File: config.mk
export PLATFORM = ihp-sg13g2
export DESIGN_NAME = ppbuf_read_ctrl_flat
export DESIGN_NICKNAME = d
export VERILOG_FILES = /design/src/rtl/ppbuf_read_ctrl_if.sv /design/src/rtl/ppbuf_read_ctrl.sv /design/src/flat_wrapper.sv
export SDC_FILE = /design/constraint.sdc
export NUM_CORES = 1
export LEC_CHECK = 0
export BUFFER_PORTS_ARGS = -buffer_cell sg13g2_buf_2
export CAP_MARGIN = 10
export CORE_UTILIZATION = 49
export CTS_BUF_LIST = sg13g2_buf_4
export CTS_CLUSTER_SIZE = 4
export DETAILED_ROUTE_END_ITERATION = 8
export HOLD_SLACK_MARGIN = 0.06
export PLACE_DENSITY = 0.79
export SYNTH_ARGS = -nofsm -noshare
export SYNTH_HDL_FRONTEND = slang
export SYNTH_SLANG_ARGS = --single-unit
File: constraint.sdc
create_clock -name clk -period 2.8 [get_ports clk]
set_clock_uncertainty 0.05 [all_clocks]
set_input_delay 0.42 -clock clk [delete_from_list [all_inputs] [get_ports clk]]
set_output_delay 0.42 -clock clk [all_outputs]
set_load 0.02 [all_outputs]
File: src/rtl/ppbuf_read_ctrl_if.sv
// Read-side bus of the interleaver ping-pong buffer: write-done handshake, RAM read port and serial output.
// Optional PPRC_UNDERRUN_CNT_EN adds the underrun_cnt output.
interface ppbuf_read_ctrl_if #(
  parameter int unsigned IDX_W = 8
);
  logic             wr_done;
  logic             wr_bank;
  logic             q;
  logic             ready_in;
  logic [IDX_W:0]   rdaddress;
  logic             rd_en;
  logic             data_out;
  logic             valid_out;
  logic             sof;
  logic             eof;
  logic [1:0]       bank_full;
  logic             overflow;
`ifdef PPRC_UNDERRUN_CNT_EN
  logic [15:0]      underrun_cnt;
`endif

  modport master (
    input  wr_done, wr_bank, q, ready_in,
    output rdaddress, rd_en, data_out, valid_out, sof, eof, bank_full, overflow
`ifdef PPRC_UNDERRUN_CNT_EN
    , output underrun_cnt
`endif
  );

  modport slave (
    output wr_done, wr_bank, q, ready_in,
    input  rdaddress, rd_en, data_out, valid_out, sof, eof, bank_full, overflow
`ifdef PPRC_UNDERRUN_CNT_EN
    , input underrun_cnt
`endif
  );
endinterface

File: src/rtl/ppbuf_read_ctrl.sv
// Ping-pong buffer read scheduler: bank full tracking, sequential RAM reads, 2-entry skid for read latency.
// Optional feature macro: PPRC_UNDERRUN_CNT_EN (in-block underrun counter).
module ppbuf_read_ctrl #(
  parameter int unsigned NCBPS = 192,
  parameter int unsigned IDX_W = 8
) (
  input logic               clk,
  input logic               reset,
  ppbuf_read_ctrl_if.master bus
);
  typedef enum logic {IDLE, READ} state_t;

  localparam logic [IDX_W-1:0] LAST = IDX_W'(NCBPS - 1);

  state_t           state_q, state_d;
  logic             rd_bank_q, rd_bank_d;
  logic [IDX_W-1:0] idx_q, idx_d;
  logic [IDX_W:0]   addr_q, addr_d;
  logic [1:0]       full_q, full_d;
  logic             ovf_q, ovf_d;
  logic             clr_pend_q, clr_pend_d;
  logic             clr_bank_q, clr_bank_d;
  logic             infl_q, infl_sof_q, infl_eof_q;
  logic [2:0]       mem_q [2];
  logic             rptr_q, wptr_q;
  logic [1:0]       occ_q, occ_d;
  logic             issue, pop, push, room;
  logic [2:0]       used;
  logic [1:0]       set_v, clr_v;
  logic [2:0]       head;

  assign push = infl_q;
  assign head = mem_q[rptr_q];

  always_comb begin
    state_d    = state_q;
    rd_bank_d  = rd_bank_q;
    idx_d      = idx_q;
    issue      = 1'b0;
    pop        = (occ_q != 2'd0) && bus.ready_in;
    // An entry popping this cycle frees its slot now, keeping 1 bit/cycle.
    used       = {1'b0, occ_q} + {2'b00, infl_q} - {2'b00, pop};
    room       = (used < 3'd2);
    unique case (state_q)
      // The first read is issued on the IDLE->READ transition to meet the t+1 read latency.
      IDLE: if (full_q[rd_bank_q]) begin
        state_d = READ;
        issue   = room;
      end
      READ: issue = room;
      default: state_d = IDLE;
    endcase
    if (issue) begin
      if (idx_q == LAST) begin
        idx_d     = '0;
        rd_bank_d = ~rd_bank_q;
        state_d   = full_q[~rd_bank_q] ? READ : IDLE;
      end else begin
        idx_d = idx_q + 1'b1;
      end
    end

    addr_d     = issue ? {rd_bank_q, idx_q} : addr_q;
    set_v      = '0;
    clr_v      = '0;
    if (bus.wr_done) set_v[bus.wr_bank] = 1'b1;
    if (clr_pend_q)  clr_v[clr_bank_q]  = 1'b1;
    full_d     = (full_q & ~clr_v) | set_v;
    ovf_d      = ovf_q | (bus.wr_done & full_q[bus.wr_bank]);
    clr_pend_d = issue && (idx_q == LAST);
    clr_bank_d = rd_bank_q;
    occ_d      = occ_q + {1'b0, push} - {1'b0, pop};
  end

  always_ff @(posedge clk) begin
    if (reset) begin
      state_q    <= IDLE;
      rd_bank_q  <= 1'b0;
      idx_q      <= '0;
      addr_q     <= '0;
      full_q     <= '0;
      ovf_q      <= 1'b0;
      clr_pend_q <= 1'b0;
      clr_bank_q <= 1'b0;
      infl_q     <= 1'b0;
      infl_sof_q <= 1'b0;
      infl_eof_q <= 1'b0;
      rptr_q     <= 1'b0;
      wptr_q     <= 1'b0;
      occ_q      <= '0;
    end else begin
      state_q    <= state_d;
      rd_bank_q  <= rd_bank_d;
      idx_q      <= idx_d;
      addr_q     <= addr_d;
      full_q     <= full_d;
      ovf_q      <= ovf_d;
      clr_pend_q <= clr_pend_d;
      clr_bank_q <= clr_bank_d;
      infl_q     <= issue;
      infl_sof_q <= issue && (idx_q == '0);
      infl_eof_q <= issue && (idx_q == LAST);
      occ_q      <= occ_d;
      if (push) begin
        mem_q[wptr_q] <= {bus.q, infl_sof_q, infl_eof_q};
        wptr_q        <= ~wptr_q;
      end
      if (pop) rptr_q <= ~rptr_q;
    end
  end

  assign bus.rd_en     = issue;
  assign bus.rdaddress = addr_d;
  assign bus.valid_out = (occ_q != 2'd0);
  assign bus.data_out  = bus.valid_out & head[2];
  assign bus.sof       = bus.valid_out & head[1];
  assign bus.eof       = bus.valid_out & head[0];
  assign bus.bank_full = full_q;
  assign bus.overflow  = ovf_q;

`ifdef PPRC_UNDERRUN_CNT_EN
  logic        in_blk_q, in_blk_d;
  logic [15:0] ucnt_q, ucnt_d;

  always_comb begin
    in_blk_d = in_blk_q;
    ucnt_d   = ucnt_q;
    if (pop && head[0])      in_blk_d = 1'b0;
    else if (pop && head[1]) in_blk_d = 1'b1;
    if (bus.ready_in && !bus.valid_out && in_blk_q && (ucnt_q != '1))
      ucnt_d = ucnt_q + 16'd1;
  end

  always_ff @(posedge clk) begin
    if (reset) begin
      in_blk_q <= 1'b0;
      ucnt_q   <= '0;
    end else begin
      in_blk_q <= in_blk_d;
      ucnt_q   <= ucnt_d;
    end
  end

  assign bus.underrun_cnt = ucnt_q;
`endif
endmodule
File: src/flat_wrapper.sv
// flat-port wrapper written by rule: the top's interface ports become plain ports
module ppbuf_read_ctrl_flat 
#(
  parameter int unsigned NCBPS = 192,
  parameter int unsigned IDX_W = 8
)
  (clk, reset, bus_wr_done, bus_wr_bank, bus_q, bus_ready_in, bus_rdaddress, bus_rd_en, bus_data_out, bus_valid_out, bus_sof, bus_eof, bus_bank_full, bus_overflow);
  ppbuf_read_ctrl_if #(.IDX_W(IDX_W)) bus_i ();
  input logic clk;
  input logic reset;
  input wire logic [$bits(bus_i.wr_done)-1:0] bus_wr_done;
  input wire logic [$bits(bus_i.wr_bank)-1:0] bus_wr_bank;
  input wire logic [$bits(bus_i.q)-1:0] bus_q;
  input wire logic [$bits(bus_i.ready_in)-1:0] bus_ready_in;
  output wire logic [$bits(bus_i.rdaddress)-1:0] bus_rdaddress;
  output wire logic [$bits(bus_i.rd_en)-1:0] bus_rd_en;
  output wire logic [$bits(bus_i.data_out)-1:0] bus_data_out;
  output wire logic [$bits(bus_i.valid_out)-1:0] bus_valid_out;
  output wire logic [$bits(bus_i.sof)-1:0] bus_sof;
  output wire logic [$bits(bus_i.eof)-1:0] bus_eof;
  output wire logic [$bits(bus_i.bank_full)-1:0] bus_bank_full;
  output wire logic [$bits(bus_i.overflow)-1:0] bus_overflow;
  assign bus_i.wr_done = bus_wr_done;
  assign bus_i.wr_bank = bus_wr_bank;
  assign bus_i.q = bus_q;
  assign bus_i.ready_in = bus_ready_in;
  assign bus_rdaddress = bus_i.rdaddress;
  assign bus_rd_en = bus_i.rd_en;
  assign bus_data_out = bus_i.data_out;
  assign bus_valid_out = bus_i.valid_out;
  assign bus_sof = bus_i.sof;
  assign bus_eof = bus_i.eof;
  assign bus_bank_full = bus_i.bank_full;
  assign bus_overflow = bus_i.overflow;
  ppbuf_read_ctrl #(.NCBPS(NCBPS), .IDX_W(IDX_W)) u_core (.clk(clk), .reset(reset), .bus(bus_i));
endmodule
==> flow_summary.json, run 1 <==
{
  "outcome": "completed",
  "vias_per_cell": 5.086,
  "area_delta_synth_final_pct": 18.22,
  "cts_setup_buffers": 0,
  "clock-sinks": 37,
  "start_util_pct": 52.56,
  "tns_ns": 0,
  "grt_busiest_layer": "Metal2",
  "dp_slack_ns": 0.7427,
  "dr.pass1.iters": 4,
  "grtUsageTotal_pct": 5.011,
  "rows": 20,
  "intPower_uw": 908.3,
  "clkLatencyLatePin_ns": 0.22,
  "yosys.area.top_type": "dfrbpq_1",
  "start_kind": "flop",
  "synth.top_cell.area_share_pct": 57.25,
  "avgSynthCellArea_um2": 19.67,
  "core_area_um2": 6024,
  "p_per_area_nw_per_um2": 287.8,
  "grt_use_metal3_pct": 7.571,
  "crit_chain": "mux2_1, nor2_1, a21o_1, buf_1, buf_1, mux2_2, buf_2",
  "grt.metal4_usage_pct": 0,
  "seqCellArea_um2": 1813,
  "swShare_pct": 15.69,
  "ctsResizeCount": 0,
  "fanout_violations": 0,
  "hold_slack_ns": 0.2394,
  "rsz0062_at_grt": "no",
  "numPortBuffers": 22,
  "arrival_ns": 1.60,
  "cts_tree": "built",
  "switching_power_uw": 169.0,
  "nNetsFinal": 237,
  "gp_congestion": 0.4816,
  "pwr-share-seq_pct": 70.9,
  "layout_common_cells": "dfrbpq_1 (37), tiehi (37), buf_2 (22)",
  "grt_pass1_vias": 1217,
  "slowest_stage": "dfrbpq_1",
  "die_w_um": 115.4,
  "place_hpwl_um": 3465,
  "synth_cells": 161,
  "cts-root-buf": "buf_4",
  "ioPinCount": 23,
  "use_metal2_pct": 13.20,
  "wl_um": 4449,
  "cts_buffer_depth": 2,
  "min_period_ns": 2.066,
  "tap_cells": 0,
  "ctsHoldBuffers": 0,
  "relSlewSlack_pct": 88.00,
  "cap_violations": 0,
  "yosysSeqAreaShare_pct": 57.25,
  "setup_violations": 0,
  "worstRegToRegCells": 8,
  "critPathRequiredTime_ns": 2.33,
  "drt_iter0_markers": 95,
  "fillerInstances": 310,
  "ir_worst_vdd_v": 0.002452,
  "synth_area_um2": 3166,
  "chipHeight_um": 115.4,
  "gr-total-overflow": 0,
  "fin_crit_sh_pct": 73.80,
  "hold_viol_final": 0,
  "path_class": "reg -> out",
  "drive_gt1_share_pct": 15.52,
  "hold_path_depth": 2,
  "timing.final.ws_setup_ns": 0.7337,
  "fin_util_pct": 62.14,
  "ant_nets": 0,
  "synthDistinctLibCells": 29,
  "cts_inserted_buffers": 9,
  "min_path_type": "reg -> reg",
  "worst_setup_path_end_kind": "output port",
  "wl_metal4_um": 10,
  "path_common_cell": "buf_1",
  "drcViolationCount": 0,
  "wirelength_metal2_um": 2602,
  "combPwrFrac_pct": 7.1,
  "clkTransAtPathRegs_ns": 0.04,
  "die-area_um2": 13310,
  "num_vias": 1180,
  "wl_per_cell_um": 19.18,
  "multi_input_area_um2": 1216,
  "leakage_uw": 0.1595,
  "grt_pass1_wl_um": 7351,
  "tightest_slew_ns": 0.3008,
  "max_stage_delay_ns": 0.23,
  "wl_metal3_um": 1836,
  "synth.area.top_cells": "dfrbpq_1 (57%), mux2_1 (12%), nor2b_1 (4.3%)",
  "pwr-share-clk_pct": 22.0,
  "crit_fanout": 8,
  "p_total_uw": 1077,
  "htree_num_levels": 3,
  "max_freq_mhz": 484.0,
  "slew_violations": 0,
  "diodes": 0,
  "yosys_warnings": 1,
  "grt_max_degree": 9,
  "ys_ff_latch": 37,
  "antenna_found_initial": 0
}
state kept, by name, indices dropped and copies added (netlist names), named ones only:
signal / flops
u_core.clr_bank_q: 1
u_core.idx_q: 8
u_core.infl_sof_q: 1
u_core.mem_q: 6
u_core.clr_pend_q: 1
u_core.bus.overflow: 1
u_core.rptr_q: 1
u_core.occ_q: 2
u_core.infl_q: 1
u_core.wptr_q: 1
u_core.state_q: 1
u_core.addr_q: 9
u_core.bus.bank_full: 2
u_core.clr_bank_d: 1
per-layer routing:
metal | part of all wire, % | vias up
Metal5 | 0 | -
Metal3 | 41 | 3
Metal4 | 0.22 | 0
Metal2 | 58 | 498
Metal1 | - | 679
path summary, 6_finish.rpt:
kind / start / end / slack [ns]
max: u_core.clr_bank_d$_SDFFE_PP0P_ / bus_rdaddress[2] / 0.73
min reg2reg: u_core.bus.overflow$_SDFF_PP0_ / u_core.bus.overflow$_SDFF_PP0_ / 0.24
max reg2reg: u_core.clr_bank_d$_SDFFE_PP0P_ / u_core.idx_q[2]$_SDFFE_PP0P_ / 1.22
min: u_core.bus.overflow$_SDFF_PP0_ / u_core.bus.overflow$_SDFF_PP0_ / 0.24
worst max-delay path: cells and delay by family, from the launching register on:
family / cells / cell delay [ns]
compound gates: 1 / 0.19
mux: 2 / 0.39
flops: 1 / 0.23
simple gates: 1 / 0.09
buf+inv: 3 / 0.46
power groups by stage:
stage               registers, uW  clock network, uW  logic (uW)
floorplan                     770                  0        61.9
global placement              772                  0        74.7
detailed placement            773                  0        76.9
CTS                           764                246        77.2
global route                  766                269        86.2
finish                        764                237        76.7
cell type report:
class / count / share of cell area [%]
Clock buffer: 9 / 3.490
Clock inverter: 3 / 0.4363
Inverter: 9 / 1.309
Multi-Input combinational cell: 108 / 32.48
Sequential cell: 37 / 48.42
Tie cell: 37 / 7.174
Timing Repair Buffer: 29 / 6.689
cells by family after synthesis:
kind of cell           synth area share (%)
multiplexers                          12.67
other                                0.2292
XOR/XNOR                              1.834
buffers and inverters                 4.126
AND/OR/NAND/NOR                       18.80
AO/OA/AOI/OAI                         5.098
flip-flops                            57.25
stage by stage:
stage	instance area, um2	std cells
after floorplan	3427	197
after global placement	3596	220
after detailed placement	3596	220
after CTS	3743	232
after global routing	3743	232
final	3743	232
cells in the mapped netlist:
library cell	instances
o21ai_1	5
and2_1	1
nor2b_1	15
buf_4	3
tiehi	1
or2_1	2
buf_1	2
a22oi_1	2
or3_1	1
mux2_2	1
a21o_1	1
xnor2_1	4
nor4_1	4
mux2_1	21
nand3_1	1
nor3_2	1
a21oi_1	9
or3_2	1
and3_1	2
dfrbpq_1	37
nand2_1	7
nand3b_1	2
nand2b_1	4
nand4_1	2
nor3_1	5
nor2_2	2
buf_8	1
nor2_1	15
inv_1	9
Note: power is estimated with default switching activity, not from simulation.
==> run 2, diff against run 1 <==
--- a/config.mk
+++ b/config.mk
@@ -5,6 +5,7 @@
 export SDC_FILE = /design/constraint.sdc
 export NUM_CORES = 1
 export LEC_CHECK = 0
+export ABC_AREA = 1
 export BUFFER_PORTS_ARGS = -buffer_cell sg13g2_buf_2
 export CAP_MARGIN = 10
 export CORE_UTILIZATION = 49
@@ -12,7 +13,7 @@
 export CTS_CLUSTER_SIZE = 4
 export DETAILED_ROUTE_END_ITERATION = 8
 export HOLD_SLACK_MARGIN = 0.06
-export PLACE_DENSITY = 0.79
+export PLACE_DENSITY = 0.78
 export SYNTH_ARGS = -nofsm -noshare
 export SYNTH_HDL_FRONTEND = slang
 export SYNTH_SLANG_ARGS = --single-unit
==> constraint.sdc (replaced) <==
create_clock -name clk -period 2.13 [get_ports clk]
set_clock_uncertainty 0.05 [all_clocks]
set_input_delay 0.3195 -clock clk [delete_from_list [all_inputs] [get_ports clk]]
set_output_delay 0.3195 -clock clk [all_outputs]
set_load 0.02 [all_outputs]
==> flow_summary.json, run 2 <==
{
  "reg_top3": "u_core.addr_q: 9 flops, u_core.idx_q: 8 flops, u_core.mem_q: 6 flops",
  "outcome": "completed",
  "yosys_warnings": 1,
  "ys_ff_latch": 37,
  "start_util_pct": 51.75,
  "clkLatencyLatePin_ns": 0.22,
  "crit_fanout": 8,
  "relSlewSlack_pct": 88.87,
  "leakage_uw": 0.1757,
  "setup_violations": 0,
  "critPathRequiredTime_ns": 1.76,
  "ant_nets": 0,
  "ir_worst_vdd_v": 0.003209,
  "die-area_um2": 14030,
  "wl_metal3_um": 2157,
  "hold_viol_final": 0,
  "timing.critical_path.from": "u_core.occ_q[1]$_SDFF_PP0_",
  "antenna_found_initial": 0,
  "drcViolationCount": 0,
  "wl_metal4_um": 75,
  "worstRegToRegCells": 13,
  "drive_gt1_share_pct": 17.53,
  "htree_num_levels": 3,
  "fanout_violations": 0,
  "core_area_um2": 6592,
  "fillerInstances": 378,
  "rsz0062_at_grt": "no",
  "pwr-share-seq_pct": 62.3,
  "crit_chain": "nor2_2, nor2b_2, nand2_2, nand2_1, nand2_1, nand2_2, nand2_2, nand2_2, buf_2, buf_1, nand2_1, nand2_1, buf_2",
  "path_class": "reg -> out",
  "start_kind": "flop",
  "dr.pass1.iters": 5,
  "hold_start": "bus_q",
  "combPwrFrac_pct": 19.8,
  "die_w_um": 118.4,
  "cts_buffer_depth": 2,
  "slowest_stage": "dfrbpq_1",
  "wl_um": 5094,
  "place_hpwl_um": 3959,
  "arrival_ns": 1.58,
  "max_stage_delay_ns": 0.25,
  "nNetsFinal": 296,
  "intPower_uw": 1338,
  "tap_cells": 0,
  "tightest_slew_ns": 0.2790,
  "worst_setup_path_end_kind": "output port",
  "pwr-share-clk_pct": 17.9,
  "yosys_most_used_dff": "dfrbpq_1",
  "cts-root-buf": "buf_4",
  "yosys.area.top_type": "dfrbpq_1",
  "slew_violations": 0,
  "largest_reg_flops": 9,
  "numPortBuffers": 22,
  "ioPinCount": 23,
  "clock-sinks": 37,
  "p_per_area_nw_per_um2": 442.9,
  "max_freq_mhz": 512.6,
  "chipHeight_um": 118.4,
  "min_period_ns": 1.951,
  "grt_pass1_wl_um": 8488,
  "hold_path_depth": 3,
  "diodes": 0,
  "rows": 21,
  "area_delta_synth_final_pct": 16.44,
  "cts_inserted_buffers": 9,
  "avgSynthCellArea_um2": 15.72,
  "grt_max_degree": 9,
  "tns_ns": 0,
  "swShare_pct": 23.94,
  "grtUsageTotal_pct": 5.477,
  "layout_common_cells": "nand2_1 (54), dfrbpq_1 (37), tiehi (37)",
  "grt_pass1_vias": 1510,
  "synth_common_cells": "nand2_1 (54), dfrbpq_1 (37), a21oi_1 (20)",
  "switching_power_uw": 421.1,
  "final_common_cell": "nand2_1",
  "largest_register": "u_core.addr_q",
  "vias_per_cell": 5.086,
  "drt_iter0_markers": 102,
  "wl_per_cell_um": 17.51,
  "synth_cells": 217,
  "synth.top_cell.area_share_pct": 53.14,
  "r2r_start": "u_core.occ_q[1]$_SDFF_PP0_",
  "gr-total-overflow": 0,
  "synth.area.top_cells": "dfrbpq_1 (53%), nand2_1 (11%), a21oi_1 (5.3%)",
  "num_vias": 1480,
  "cts_tree": "built",
  "wirelength_metal2_um": 2861,
  "cap_violations": 0,
  "synth_most_common_cell": "nand2_1",
  "fin_crit_sh_pct": 91.59,
  "p_total_uw": 1759,
  "min_path_type": "in -> reg",
  "synthDistinctLibCells": 29,
  "synth_area_um2": 3411,
  "ctsHoldBuffers": 0,
  "yosysSeqAreaShare_pct": 53.14,
  "clkTransAtPathRegs_ns": 0.04,
  "gp_congestion": 0.4579
}
run 2: timing repair:
action,4_1_cts,5_1_grt
setup endpoints to repair,0,3
resized for setup,0,1
setup buffers,0,1
run 2: critical path, delay by kind of cell (launching register included):
kind                   cells  cell delay, ns
flip-flops                 1            0.25
AND/OR/NAND/NOR           10            0.77
buffers and inverters      3            0.35
run 2: kinds of logic (layout without fill, tap and decap cells):
kind of cell | after synthesis | count (layout) | synth area share, %
buffers and inverters | 24 | 62 | 6.702
xor gates and xnor gates | 2 | 2 | 0.8511
other | 1 | 37 | 0.2128
and+or+nand+nor | 117 | 117 | 29.41
AOI/OAI and AO/OA | 36 | 36 | 9.681
DFF | 37 | 37 | 53.14
run 2: worst paths after layout:
check / end / slack (ns)
hold / removal: u_core.mem_q[0][2]$_DFFE_PP_ / 0.24
setup / recovery: bus_rdaddress[5] / 0.18
hold reg to reg: flop / 0.24
setup reg to reg: u_core.idx_q[7]$_SDFFE_PP0P_ / 0.45
run 2: final cells by class:
class | instances | area (um2) | share of cell area [%]
multi-input cells | 155 | 1363 | 34.31
tie cells | 37 | 268.5 | 6.761
clock buffers | 9 | 130.6 | 3.289
flip-flops and latches | 37 | 1813 | 45.64
repair buffers | 33 | 281.2 | 7.081
inverters | 17 | 99.79 | 2.513
clock inverters | 3 | 16.33 | 0.4111
run 2: per-stage QoR:
step	setup slack, ns	hold WS [ns]	std cells	instance area, um2	utilization (%)
after CTS	0.08908	0.2318	290	3963	60.12
after global routing	0.005333	0.2336	291	3972	60.25
after floorplan	0.6222	0.2127	253	3672	-
after detailed placement	0.2769	0.2281	278	3816	57.89
final	0.1792	0.2373	291	3972	60.25
after global placement	0.3144	0.2167	278	3816	57.89
run 2: power by group through the flow:
| stage | Combinational, uW | Sequential, uW | Clock (uW) |
|---|---|---|---|
| after global routing | 391 | 1100 | 355 |
| after CTS | 347 | 1100 | 324 |
| after global placement | 337 | 1100 | 0 |
| after floorplan | 299 | 1100 | 0 |
| final | 348 | 1100 | 316 |
| after detailed placement | 344 | 1110 | 0 |
run 2: metal layers:
layer | global-route usage (%) | share of wire [%]
Metal5 | 0 | 0
Metal4 | 0 | 1.5
Metal3 | 8.707 | 42
Metal2 | 13.82 | 56
